===== src/rtl/seq_det_pkg.sv =====
// Shared constants and the masked compare used by the serial pattern detector.
package seq_det_pkg;

    localparam int            SEQ_DEFAULT_WIDTH     = 6;
    localparam int            SEQ_DEFAULT_CNT_WIDTH = 16;
    localparam int            SEQ_MAX_WIDTH         = 64;
    localparam logic [5:0]    SEQ_DEFAULT_PATTERN   = 6'b101001;

    // Operands are zero-extended to SEQ_MAX_WIDTH, so unused upper bits never mismatch.
    function automatic logic seq_masked_match(
        input logic [SEQ_MAX_WIDTH-1:0] sr,
        input logic [SEQ_MAX_WIDTH-1:0] pattern,
        input logic [SEQ_MAX_WIDTH-1:0] mask
    );
        return ((sr ^ pattern) & mask) == '0;
    endfunction

endpackage


===== src/rtl/seq_det_sat_counter.sv =====
// Saturating match counter with a sticky flag that is set when the count reaches all-ones.
module seq_det_sat_counter #(
    parameter int CNT_WIDTH = 16
) (
    input  logic                 i_clk,
    input  logic                 i_resetn,
    input  logic                 i_inc,
    input  logic                 i_clr,
    output logic [CNT_WIDTH-1:0] o_cnt,
    output logic                 o_sat
);

    localparam logic [CNT_WIDTH-1:0] CNT_MAX = '1;

    logic [CNT_WIDTH-1:0] r_cnt;
    logic                 r_sat;

    always_ff @(posedge i_clk) begin
        if (!i_resetn) begin
            r_cnt <= '0;
            r_sat <= 1'b0;
        end else if (i_clr) begin
            // A clear that coincides with an increment wins.
            r_cnt <= '0;
            r_sat <= 1'b0;
        end else if (i_inc && (r_cnt != CNT_MAX)) begin
            r_cnt <= r_cnt + CNT_WIDTH'(1);
            if (r_cnt == CNT_MAX - CNT_WIDTH'(1)) begin
                r_sat <= 1'b1;
            end
        end
    end

    assign o_cnt = r_cnt;
    assign o_sat = r_sat;

endmodule


===== src/rtl/sequence_detector_shiftreg_param.sv =====
// Programmable serial pattern detector: shift register with fill tracking, masked compare,
// overlap control and a saturating hit counter.
module sequence_detector_shiftreg_param
    import seq_det_pkg::*;
#(
    parameter int               WIDTH           = SEQ_DEFAULT_WIDTH,
    parameter logic [WIDTH-1:0] DEFAULT_PATTERN = WIDTH'(SEQ_DEFAULT_PATTERN),
    parameter int               CNT_WIDTH       = SEQ_DEFAULT_CNT_WIDTH
) (
    input  logic                 i_clk,
    input  logic                 i_resetn,
    input  logic                 i_data,
    input  logic                 i_valid,
    input  logic                 i_cfg_load,
    input  logic [WIDTH-1:0]     i_pattern,
    input  logic [WIDTH-1:0]     i_mask,
    input  logic                 i_overlap,
    input  logic                 i_clear_cnt,
    output logic                 o_pattern_found,
    output logic [CNT_WIDTH-1:0] o_match_cnt,
    output logic                 o_cnt_sat
);

    localparam int               FILL_W    = $clog2(WIDTH + 1);
    localparam logic [FILL_W-1:0] FILL_FULL = FILL_W'(WIDTH);

    logic [WIDTH-1:0]  r_sr;
    logic [FILL_W-1:0] r_fill;
    logic [WIDTH-1:0]  r_pattern;
    logic [WIDTH-1:0]  r_mask;
    logic              r_found;

    logic [WIDTH-1:0]  w_sr_next;
    logic [FILL_W-1:0] w_fill_next;
    logic              w_match;

    always_comb begin
        w_sr_next   = r_sr;
        w_fill_next = r_fill;
        if (i_valid) begin
            w_sr_next   = {r_sr[WIDTH-2:0], i_data};
            w_fill_next = (r_fill == FILL_FULL) ? FILL_FULL : r_fill + FILL_W'(1);
        end
    end

    // Compare against the history as it will be after this edge.
    assign w_match = i_valid && !i_cfg_load && (w_fill_next == FILL_FULL) &&
                     seq_masked_match(SEQ_MAX_WIDTH'(w_sr_next),
                                      SEQ_MAX_WIDTH'(r_pattern),
                                      SEQ_MAX_WIDTH'(r_mask));

    always_ff @(posedge i_clk) begin
        if (!i_resetn) begin
            r_sr      <= '0;
            r_fill    <= '0;
            r_pattern <= DEFAULT_PATTERN;
            r_mask    <= '1;
            r_found   <= 1'b0;
        end else if (i_cfg_load) begin
            r_sr      <= '0;
            r_fill    <= '0;
            r_pattern <= i_pattern;
            r_mask    <= i_mask;
            r_found   <= 1'b0;
        end else begin
            r_sr    <= w_sr_next;
            r_fill  <= (w_match && !i_overlap) ? '0 : w_fill_next;
            r_found <= w_match;
        end
    end

    seq_det_sat_counter #(
        .CNT_WIDTH (CNT_WIDTH)
    ) u_sat_counter (
        .i_clk    (i_clk),
        .i_resetn (i_resetn),
        .i_inc    (w_match),
        .i_clr    (i_clear_cnt),
        .o_cnt    (o_match_cnt),
        .o_sat    (o_cnt_sat)
    );

    assign o_pattern_found = r_found;

endmodule


===== config.mk =====
export PLATFORM = ihp-sg13g2
export DESIGN_NAME = sequence_detector_shiftreg_param
export DESIGN_NICKNAME = d
export VERILOG_FILES = /design/src/rtl/seq_det_pkg.sv /design/src/rtl/seq_det_sat_counter.sv /design/src/rtl/sequence_detector_shiftreg_param.sv
export SDC_FILE = /design/constraint.sdc
export NUM_CORES = 1
export LEC_CHECK = 0
export ABC_AREA = 1
export ABC_CLOCK_PERIOD_IN_PS = 1800
export BUFFER_PORTS_ARGS = -buffer_cell sg13g2_buf_2
export CAP_MARGIN = 20
export CELL_PAD_IN_SITES_DETAIL_PLACEMENT = 1
export CELL_PAD_IN_SITES_GLOBAL_PLACEMENT = 2
export CORE_ASPECT_RATIO = 1.2
export CORE_MARGIN = 25
export CORE_UTILIZATION = 37
export CTS_CLUSTER_DIAMETER = 30
export DETAILED_ROUTE_END_ITERATION = 6
export PLACE_DENSITY = 0.85
export SLEW_MARGIN = 20
export SYNTH_ARGS = -nofsm -noshare
export SYNTH_HDL_FRONTEND = slang
export SYNTH_SLANG_ARGS = --single-unit

===== constraint.sdc =====
create_clock -name i_clk -period 1.8 [get_ports i_clk]
set_input_delay 0.54 -clock i_clk [delete_from_list [all_inputs] [get_ports i_clk]]
set_output_delay 0.54 -clock i_clk [all_outputs]
set_load 0.02 [all_outputs]

### Yosys cells after proc, flatten, opt, wreduce, memory -nomap -nowiden

Cells that the tools add are included.

* add/subtract/negate cells: 2
* multiply operators: 0
* div/mod/pow operators: 0
* magnitude comparators: 0
* equal/unequal tests: 4
* shift operators: 0
* multiplexer cells: 3
* bitwise logic cells: 3
* reductions and logical operators: 12

Operators with widths (count)
* logical NOT 64 bit: 1
* adder 16 x 1 -> 16 bit, second input constant: 1
* equality test 16 bit, second input constant: 1
* inequality test 16 bit, second input constant: 1
* bitwise AND 6 bit: 1
* equality test 3 bit, second input constant: 2
* 2-to-1 mux 3 bit: 2
* 2-to-1 mux 6 bit: 1
* XOR 6 bit: 1
* logical AND 1 bit: 5
* OR reduction 2 bit: 2
* adder 3 x 1 -> 3 bit, second input constant: 1
* OR reduction 3 bit: 1
* logical NOT 1 bit: 2
* AND reduction 2 bit: 1
* NOT 1 bit: 1

* register bits: 39
* latch bits: 0
* RAM bits: 0
* bits in read-only memories: 0
* input port bits: 19
* output and inout bits: 18
* logic and storage cells: 31
* memories: 0

### Logic depth before layout (Yosys ltp)

Gate-level depths: netlist of run 1.

* depth in word-level cells: 8
* gate-level depth with buffers: 12
* gate-level depth less buffers: 11

### Cells and area by module

Synthesis of run 1 repeated with hierarchy kept, for this count alone.

* cell total of the unflattened synthesis: 260
* area, all modules: 3862.9 um^2

By module, submodules not included
* sequence_detector_shiftreg_param: times used 1, cells each 138, area each 2102.9 um^2, sequential area each 1077.8 um^2
* seq_det_sat_counter: times used 1, cells each 122, area each 1760.0 um^2, sequential area each 832.8 um^2

### Worst setup path after synthesis of run 1

OpenSTA, ideal clock, no wires.

* kind: input-to-reg
* start point: input port i_valid
* end point: register u_sat_counter.r_cnt[12], in the netlist u_sat_counter.o_cnt[12]
* setup time: 0.126 ns
* arrival time: 1.351 ns
* data required time: 1.674 ns
* slack: 0.323 ns
* stages on the path: 10
* buffers on the path: 2
* path through: buf_16 -> nand2_2 -> xnor2_1 -> nor2_2 -> nor2b_2 -> nand2_2 -> nor2_2 -> buf_8 -> nand3_1 -> a21oi_1

* cells in the longest elaborated chain, start to end: 6
* elaborated cells on any way between the ends: 10
* classes of those cells: eq/ne: 1; mux: 2; bitwise: 2; reduce/logical: 5

Ends and longest elaborated chain
* start: declaration: line sequence_detector_shiftreg_param.sv:13 `input logic i_valid,`
* 2-to-1 mux 6 bit: line sequence_detector_shiftreg_param.sv:40 `if (i_valid) begin`
* XOR 6 bit: line seq_det_pkg.sv:15 `return ((sr ^ pattern) & mask) == '0;`
* bitwise AND 6 bit: line seq_det_pkg.sv:15
* logical NOT 64 bit: line seq_det_pkg.sv:15
* logical AND 1 bit (*): line sequence_detector_shiftreg_param.sv:47 `assign w_match = i_valid && !i_cfg_load && (w_fill_next == FILL_FULL) &&`
* logical AND 1 bit (*): line seq_det_sat_counter.sv:26 `end else if (i_inc && (r_cnt != CNT_MAX)) begin`
* end signal: assignment: line seq_det_sat_counter.sv:27 `r_cnt <= r_cnt + CNT_WIDTH'(1);`
* end: declaration: line seq_det_sat_counter.sv:15 `logic [CNT_WIDTH-1:0] r_cnt;`

Mark *: on every way between the ends. The rest lies on a longest branch, timed or not.
A chain may end at the register's enable or synchronous reset.

### Worst setup path after layout of run 1

* start point: input port i_valid
* end point: register u_sat_counter.r_cnt[8], in the netlist u_sat_counter.o_cnt[8]

Same word-level chain as after synthesis.

==> results by group, run 1 <==
Power
  – Sw frac: 15.6%
  – Comb power frac: 5.3%
  – Sw Pwr: 258 uW
  – Pwr Density: 354 nW/um^2
  – Internal power: 1.39 mW
  – Leakage: 326 nW
  – Sequential Power Share: 71.6%
  – Peak supply drop: 3.56 mV
  – Clock power share: 23.1%
  – Total Power: 1.65 mW

Synth
  – Seq/Total Area, Yosys: 48.3%
  – Netlist cell types: 27
  – Post-Synthesis Cell Area: 3960 um^2
  – Syn avg cell area: 15.0 um^2
  – Largest area contributor in the netlist: dfrbpq_1
  – Synth top area cells: dfrbpq_1 48%, nand2_1 9.7%, a21oi_1 8.0%, nand3_1 6.6%, nor2_1 3.1%
  – Top-area cell type share of the netlist area: 48.3%
  – Commonest cells post-synth: 53 x nand2_1, 39 x dfrbpq_1, 35 x a21oi_1
  – Gate Count Post-Synth: 264
  – Synth Warn #: 1
  – Most numerous cell in the Yosys netlist: nand2_1
  – Dominant synthesized flop cell: dfrbpq_1
  – Synth Register Bits: 39

Floorplanning
  – Die width: 144 um
  – Core area: 10300 um^2
  – Die Ht: 163 um
  – Initial Utilization: 38.6%
  – Top Ports: 37
  – Die ar.: 23600 um^2
  – N_taps: 0
  – Std-Cell Rows: 29

Clock tree
  – Post-CTS Setup Inserts: 0
  – Root buffer cell: buf_4
  – H-tree depth: 3
  – CTS Hold Bufs: 0
  – CTS Sinks: 39
  – CTS tree: built
  – Worst-path clk slew: 40 ps
  – CTS resizes: 0
  – Worst-case clock buffer depth: 2
  – Skew-Pair Late Insertion Delay: 230 ps
  – TritonCTS buffer count: 9

Placement
  – Final HPWL DP: 6390 um
  – Placed cells: 346
  – Gp weighted congestion: 0.475
  – Post-place instance area: 4530 um^2
  – Buffers on Ports: 36

STA
  – Final period util: 86.8%
  – Final hold viol count: 0
  – Max-fanout violation count: 0
  – RSZ-0062 raised after global routing: false
  – Worst-Margin Slew: 251 ps
  – Max Freq: 640 MHz
  – Worst slew margin: 90.0%
  – Final Slew Violations: 0
  – Final setup fails: 0
  – Final Critical Period: 1560 ps
  – Clock skew: 3.68 ps

Final layout
  – Share of cells above drive strength 1: 18.5%
  – Fillers: 775
  – N_diodes: 0
  – Final Util: 45.4%
  – Syn-to-layout area delta: 17.8%
  – Reg area: 1910 um^2
  – Finished Cell Area: 4660 um^2
  – NumNets Final: 376
  – Area of the multi-input gates: 1740 um^2
  – Post-Layout Cell Count: 356

Global route
  – Grt ovf: 0
  – Largest net degree at the start of global routing: 9
  – First-pass GRT wire length: 12800 um
  – Vias in the first global route: 2051
  – Gr usage total: 4.87%
  – Initial antenna violation count: 0

Setup path
  – Worst Setup SP: i_valid
  – CP Data Arrival Time: 1660 ps
  – Register-to-register setup slack: 310 ps
  – CP endpoint kind: flop
  – Worst EP required: 1900 ps
  – Critical path peak fanout: 8
  – Startpoint Class: primary input
  – Worst setup path class: in -> reg
  – FF-to-FF Start: u_sat_counter.o_cnt[9]

Drt
  – Remaining DRCs: 0
  – Via/cell ratio: 5.18
  – Routed via count: 1843
  – Routed len/inst: 21.9 um
  – Post-route ant nets: 0
  – Starting DRT DRC Count: 85
  – DR pass1 iterations: 4
  – Final WL: 7810 um

Hold path
  – Hold_sp: r_mask[3]
  – Worst Hold Class: reg -> reg

Run status
  – Status: finished clean

Run
  – Max_cap viols: 0
## metrics by stage
| step | setup WS (ps) | setup TNS, ps | hold WS [ps] |
|---|---|---|---|
| 4_1_cts | 221 | 0 | 296 |
| 2_1_floorplan | 323 | 0 | 269 |
| 3_5_place_dp | -13.4 | -19.5 | 283 |
| 3_3_place_gp | 53.7 | 0 | 283 |
| 5_1_grt | 91.3 | 0 | 319 |
| 6_report | 237 | 0 | 292 |
## metal layers
metal | global-route usage [%] | vias to the layer above | wire length, um
Metal1 | - | 1033 | -
Metal2 | 13.2 | 808 | 4520
Metal3 | 7.12 | 2 | 3290
Metal4 | 0 | 0 | 0
Metal5 | 0 | - | 0
## sequential cells by signal (all words and copies together) (netlist names)
register,count
r_pattern,6
r_sr,6
r_fill,3
u_sat_counter.o_cnt,16
r_mask,6
u_sat_counter.o_sat,1
o_pattern_found,1
## cell families after synthesis
kind of cell / Yosys count / share of synthesized area [%]
AND/OR/NAND/NOR: 132 / 28.2
AO/OA/AOI/OAI: 49 / 11.4
flip-flops: 39 / 48.3
buffers and inverters: 31 / 7.52
XOR/XNOR: 12 / 4.40
other: 1 / 0.183
## path summary, 6_finish.rpt
kind / to / cells past startpoint
max: u_sat_counter.o_cnt[8] / 11
min: r_mask[3] / 2
max reg2reg: u_sat_counter.o_cnt[4] / 8
min reg2reg: r_mask[3] / 2
## placed cells by master, fill, tap and decap left out, drive strengths merged
master / Yosys / layout
nor2: 20 / 20
o21ai: 12 / 12
dfrbpq: 39 / 39
a21o: 2 / 2
nand2b: 2 / 2
a21oi: 35 / 35
nand3: 29 / 29
and3: 1 / 1
nand2: 64 / 64
inv: 24 / 25
nor2b: 9 / 9
xor2: 5 / 5
xnor2: 7 / 7
nor3: 5 / 5
buf: 6 / 60
nor4: 2 / 2
tiehi: 1 / 39
## worst max-delay path: stages
cell and delay (ps):
buf_2 130, buf_1 120, nand2_2 70, xnor2_1 120, nor2_2 70, nor2b_2 110, nand2_2 80, nor2_2 110
buf_1 140, nand3_1 90, a21oi_1 90
## power groups by stage
stage          logic, mW  clock network, mW  registers, mW
6_report          0.0871              0.381           1.18
5_1_grt            0.102              0.426           1.18
4_1_cts           0.0877              0.394           1.18
3_5_place_dp      0.0874                  0           1.20
3_3_place_gp      0.0862                  0           1.20
2_1_floorplan     0.0618                  0           1.19
## final cells by class
type	instances	area share (%)
Multi-Input combinational cell	193	37.4
Clock buffer	9	2.80
Timing Repair Buffer	51	9.53
Clock inverter	1	0.117
Inverter	24	3.11
Tie cell	39	6.07
Sequential cell	39	41.0
Power figures use the tool's default switching activity.
==> inputs of run 2 (changes only) <==
Settings changed: CELL_PAD_IN_SITES_DETAIL_PLACEMENT 1 to not set, CELL_PAD_IN_SITES_GLOBAL_PLACEMENT 2 to not set, CORE_UTILIZATION 37 to 50, GPL_TIMING_DRIVEN set to 0, PLACE_DENSITY 0.85 to 0.76.
==> run 2 against run 1 <==
  * Utilization rose by 17 points
  * Largest power group unchanged
  * Power is 0.16% lower
  * Critical path depth grew 1
  * Cell area is 2.5% higher
  * Fmax is 6.5% lower
  * Combinational power grew 5.1%
  * Clock power shrank 2%
  * Routed wire length down 8.5%
  * Clock skew rose by 1.7 ps
==> results by group, run 2 (synthesis results as in run 1) <==
Setup path
  – CP Data Arrival Time: 1770 ps
  – CP Cell Sequence: buf_8 > buf_1 > inv_2 > nand3_1 > nor2_2 > nor2b_2 > nand2_2 > nor2_2 > buf_8 > buf_2 > nand3_1 > a21oi_1
  – CP max-delay cell: buf_1
  – FF-to-FF Start: u_sat_counter.o_cnt[9]
  – Critical path peak fanout: 8
  – Startpoint Class: primary input
  – CP endpoint kind: flop
  – Worst Setup SP: i_cfg_load
  – Critical Path Max Stage Delay: 150 ps
  – Worst EP required: 1900 ps
  – Worst setup path class: in -> reg
  – Register-to-register setup slack: 230 ps

STA
  – Final Critical Period: 1670 ps
  – Final period util: 92.9%
  – Final Slew Violations: 0
  – Final hold viol count: 0
  – Hold slack: 294 ps
  – Setup tns final: 0 ps
  – Worst-Margin Slew: 244 ps
  – Max Freq: 598 MHz
  – Final setup fails: 0
  – Clock skew: 5.35 ps
  – Max-fanout violation count: 0
  – Worst slew margin: 90.3%
  – RSZ-0062 raised after global routing: false

Power
  – Leakage: 196 nW
  – Pwr Density: 345 nW/um^2
  – Peak supply drop: 4.68 mV
  – Total Power: 1.65 mW

Clock tree
  – Worst-path clk slew: 40 ps
  – TritonCTS buffer count: 9
  – Skew-Pair Late Insertion Delay: 230 ps
  – Worst-case clock buffer depth: 2
  – CTS Hold Bufs: 0
  – Root buffer cell: buf_4
  – CTS Sinks: 39
  – H-tree depth: 3
  – CTS tree: built

Final layout
  – N_diodes: 0
  – Share of cells above drive strength 1: 19.8%
  – Fillers: 421
  – Most frequent cells in the layout: 52 x nand2_1, 39 x dfrbpq_1, 39 x tiehi, 36 x buf_2, 35 x a21oi_1
  – Finished Cell Area: 4780 um^2
  – Most common cell after layout, fill and taps aside: nand2_1
  – NumNets Final: 378
  – Max reg flops: 16
  – Syn-to-layout area delta: 20.8%
  – Area of the multi-input gates: 1750 um^2
  – Post-Layout Cell Count: 358
  – Reg area: 1910 um^2

Drt
  – Via/cell ratio: 5.08
  – Remaining DRCs: 0
  – DR pass1 iterations: 4
  – Final WL: 7150 um
  – Post-route ant nets: 0
  – Routed len/inst: 20.0 um
  – Starting DRT DRC Count: 107
  – Routed via count: 1817

Hold path
  – Hold_sp: u_sat_counter.o_sat
  – Worst Hold Class: reg -> reg

Placement
  – Buffers on Ports: 34
  – Placed cells: 344
  – Post-place instance area: 4600 um^2
  – Gp weighted congestion: 0.505
  – Final HPWL DP: 5770 um

Floorplanning
  – Initial Utilization: 52.0%
  – Die Ht: 147 um
  – Die width: 131 um
  – Core area: 7620 um^2
  – Std-Cell Rows: 25
  – Top Ports: 37
  – Die ar.: 19400 um^2
  – N_taps: 0

Run status
  – Status: finished clean

Global route
  – Largest net degree at the start of global routing: 9
  – Gr usage total: 5.37%
  – Grt ovf: 0
  – Vias in the first global route: 1927
  – First-pass GRT wire length: 11600 um
  – Initial antenna violation count: 0

Run
  – Max_cap viols: 0
-- run 2: routing by layer --
| layer | track usage [%] | vias up | routed length [um] |
|---|---|---|---|
| Metal1 | - | 1038 | - |
| Metal4 | 0 | 0 | 238 |
| Metal2 | 13.9 | 749 | 3930 |
| Metal3 | 8.23 | 30 | 2980 |
| Metal5 | 0 | - | 0 |
-- run 2: repair_timing --
item,in CTS,in global routing
resized for setup,2,1
gates cloned,0,0
setup buffers,1,3
endpoints found under the setup margin,9,8
pin swaps,1,1
-- run 2: report_power, final --
group	total (mW)	switching, mW	internal (mW)
clock	0.373	0.189	0.185
sequential	1.18	0.00655	1.18
combinational	0.0915	0.0549	0.0366
total	1.65	0.250	1.40
-- run 2: per-stage QoR --
stage               setup WS [ps]  util, %
floorplan                     323        -
global placement              120     59.6
detailed placement           -423     60.4
CTS                          70.8     62.3
global route                 21.5     62.7
finish                        128     62.7
-- run 2: worst max-delay path, delay by kind of cell --
kind                   cells  cell delay (ps)
AOI/OAI and AO/OA          1               90
buffers and inverters      5              550
and+or+nand+nor            6              590
-- run 2: cell type report --
| type | instances | share of cell area, % |
|---|---|---|
| flip-flops and latches | 39 | 40.0 |
| repair buffers | 46 | 8.50 |
| clock inverters | 1 | 0.114 |
| inverters | 24 | 3.04 |
| multi-input cells | 193 | 36.5 |
| clock buffers | 9 | 2.73 |
| tie cells | 39 | 5.92 |
| plain buffers | 7 | 3.19 |
-- run 2: path summary, 6_finish.rpt --
check,endpoint,cells past startpoint
setup reg to reg,u_sat_counter.o_cnt[6],10
setup / recovery,u_sat_counter.o_cnt[6],12
hold / removal,u_sat_counter.o_sat,2
hold reg to reg,u_sat_counter.o_sat,2
==> inputs of run 3 (changes only) <==
Settings changed: ABC_AREA 1 to not set, ABC_CLOCK_PERIOD_IN_PS 1800 to 1550, CAP_MARGIN 20 to 0, PLACE_DENSITY 0.76 to 0.77.
Clock period 1.8 ns to 1.55 ns, I/O delays scaled along.
==> run 3 against run 2 <==
  * Routed wire length fell by 9.2%
  * Sequential share of layout area up 1.3 points
  * Highest routed layer unchanged
  * Worst hold slack better by 14 ps
  * Critical path depth decreased by 2
  * Final cell count decreased by 13%
==> results by group, run 3 <==
Run status
  – Status: finished clean

Synth
  – Syn avg cell area: 17.8 um^2
  – Dominant synthesized flop cell: dfrbpq_1
  – Seq/Total Area, Yosys: 52.1%
  – Most numerous cell in the Yosys netlist: dfrbpq_1
  – Synth Warn #: 1
  – Gate Count Post-Synth: 206
  – Post-Synthesis Cell Area: 3670 um^2
  – Largest area contributor in the netlist: dfrbpq_1
  – Synth Register Bits: 39
  – Synth top area cells: dfrbpq_1 52%, mux2_1 6.4%, xnor2_1 5.1%, nand2b_1 4.2%, nand3_1 4.2%
  – Netlist cell types: 25
  – Commonest cells post-synth: 39 x dfrbpq_1, 20 x nand2_1, 17 x nand2b_1, 17 x nand3_1, 17 x nor2_1
  – Top-area cell type share of the netlist area: 52.1%

Global route
  – Gr usage total: 5.21%
  – Metal3 usage: 7.64%
  – Grt ovf: 0
  – Largest net degree at the start of global routing: 9
  – Grt Metal2 use: 14.0%
  – Vias in the first global route: 1654
  – Initial antenna violation count: 0
  – GRT busiest layer: Metal2
  – Grt Metal4 use: 0%
  – First-pass GRT wire length: 10300 um

Clock tree
  – CTS tree: built
  – CTS Sinks: 39
  – Root buffer cell: buf_4
  – TritonCTS buffer count: 9
  – H-tree depth: 3
  – Worst-path clk slew: 40 ps
  – Worst-case clock buffer depth: 2
  – Skew-Pair Late Insertion Delay: 230 ps

Final layout
  – Syn-to-layout area delta: 26.3%
  – NumNets Final: 330
  – N_diodes: 0
  – Finished Cell Area: 4640 um^2
  – Share of cells above drive strength 1: 19.7%
  – Max reg flops: 16
  – Most frequent cells in the layout: 39 x dfrbpq_1, 39 x tiehi, 38 x buf_2, 23 x buf_1, 20 x nand2_1

Drt
  – Via/cell ratio: 5.08
  – Routed len/inst: 20.9 um
  – Routed via count: 1575
  – Starting DRT DRC Count: 51
  – Final WL: 6490 um
  – Remaining DRCs: 0
  – Post-route ant nets: 0
  – DR pass1 iterations: 4

Setup path
  – Worst EP required: 1640 ps
  – CP Cell Sequence: buf_16 > buf_16 > buf_1 > mux2_2 > mux2_1 > nand4_1 > nor3_2 > buf_2 > nand3_1 > a21oi_1
  – Most used cell, CP: buf_16
  – CP max-delay cell: mux2_2
  – CP endpoint kind: flop
  – CP Data Arrival Time: 1620 ps
  – Worst setup path class: in -> reg
  – Critical path peak fanout: 7
  – Critical Path Max Stage Delay: 180 ps
  – Startpoint Class: primary input

Floorplanning
  – Initial Utilization: 52.0%
  – Die Ht: 144 um
  – Core area: 7050 um^2
  – N_taps: 0
  – Std-Cell Rows: 24
  – Die ar.: 18400 um^2
  – Top Ports: 37
  – Die width: 128 um

Power
  – Leakage: 170 nW
  – Pwr Density: 416 nW/um^2
  – Total Power: 1.93 mW
  – Peak supply drop: 3.84 mV

STA
  – Worst-Margin Slew: 264 ps
  – Max Freq: 653 MHz
  – Final period util: 98.8%
  – Final hold viol count: 0
  – Final setup fails: 0
  – Final Critical Period: 1530 ps
  – Clock skew: 4.62 ps
  – RSZ-0062 raised after global routing: true
  – Hold slack: 308 ps
  – Worst slew margin: 89.5%
  – Final Slew Violations: 0
  – Setup tns final: 0 ps
  – Max-fanout violation count: 0

Placement
  – Gp weighted congestion: 0.534
  – Post-place instance area: 4320 um^2
  – Final HPWL DP: 4930 um
  – Buffers on Ports: 34

Hold path
  – Worst Hold Class: reg -> reg

Run
  – Max_cap viols: 0
==> run 3: stage by stage <==
stage / std cells / util [%] / setup slack [ps]
final: 310 / 65.7 / 18.2
after global routing: 310 / 65.7 / -51.5
after CTS: 305 / 64.8 / 0.811
after detailed placement: 285 / 61.2 / -588
after global placement: 278 / 60.5 / -322
after floorplan: 244 / - / -122
==> run 3: final cells by class <==
| class | instances | area [um^2] |
|---|---|---|
| Clock buffer | 9 | 131 |
| Buffer | 8 | 98.0 |
| Multi-Input combinational cell | 151 | 1640 |
| Fill cell | 375 | 2420 |
| Timing Repair Buffer | 56 | 528 |
| Clock inverter | 1 | 5.44 |
| Sequential cell | 39 | 1910 |
| Tie cell | 39 | 283 |
| Inverter | 7 | 38.1 |
==> run 3: where the power goes <==
| group | internal (mW) | switching, mW | total, mW |
|---|---|---|---|
| clock network | 0.214 | 0.214 | 0.429 |
| registers | 1.37 | 0.0107 | 1.38 |
| logic | 0.0644 | 0.0597 | 0.124 |
==> run 3: path summary, 6_finish.rpt <==
path,startpoint,to,slack [ps],depth (start not counted)
worst max register to register,u_sat_counter.o_cnt[3],u_sat_counter.o_cnt[0],200,7
worst max-delay path,i_valid,u_sat_counter.o_cnt[6],20,10
worst min register to register,u_sat_counter.o_cnt[15],u_sat_counter.o_cnt[15],310,2
worst min-delay path,u_sat_counter.o_cnt[15],u_sat_counter.o_cnt[15],310,2
==> run 3: per-layer routing <==
layer	vias up	wire, um
Metal1	898	-
Metal2	652	3610
Metal3	25	2740
Metal4	0	134
Metal5	-	0
==> run 3: worst max-delay path: cells and delay by family <==
kind / cells / cell delay [ps]
AO/OA/AOI/OAI: 1 / 80
buffers and inverters: 4 / 300
multiplexers: 2 / 330
AND/OR/NAND/NOR: 3 / 430
==> run 3: logic make-up (layout without fill, tap and decap cells) <==
family                 Yosys count  after routing  synth area share (%)
AO/OA/AOI/OAI                    9              9                  2.52
XOR/XNOR                        13             13                  5.14
buffers and inverters           15             81                  3.71
flip-flops                      39             39                  52.1
multiplexers                    18             18                  9.14
other                            1             39                 0.198
AND/OR/NAND/NOR                111            111                  27.2
==> run 3: timing repair <==
item                                    in CTS  in global routing
gates resized for setup                      6                  5
pin swaps                                    5                  8
setup buffers                               10                  5
hold buffers                                 0                  0
endpoints found under the setup margin      21                 11
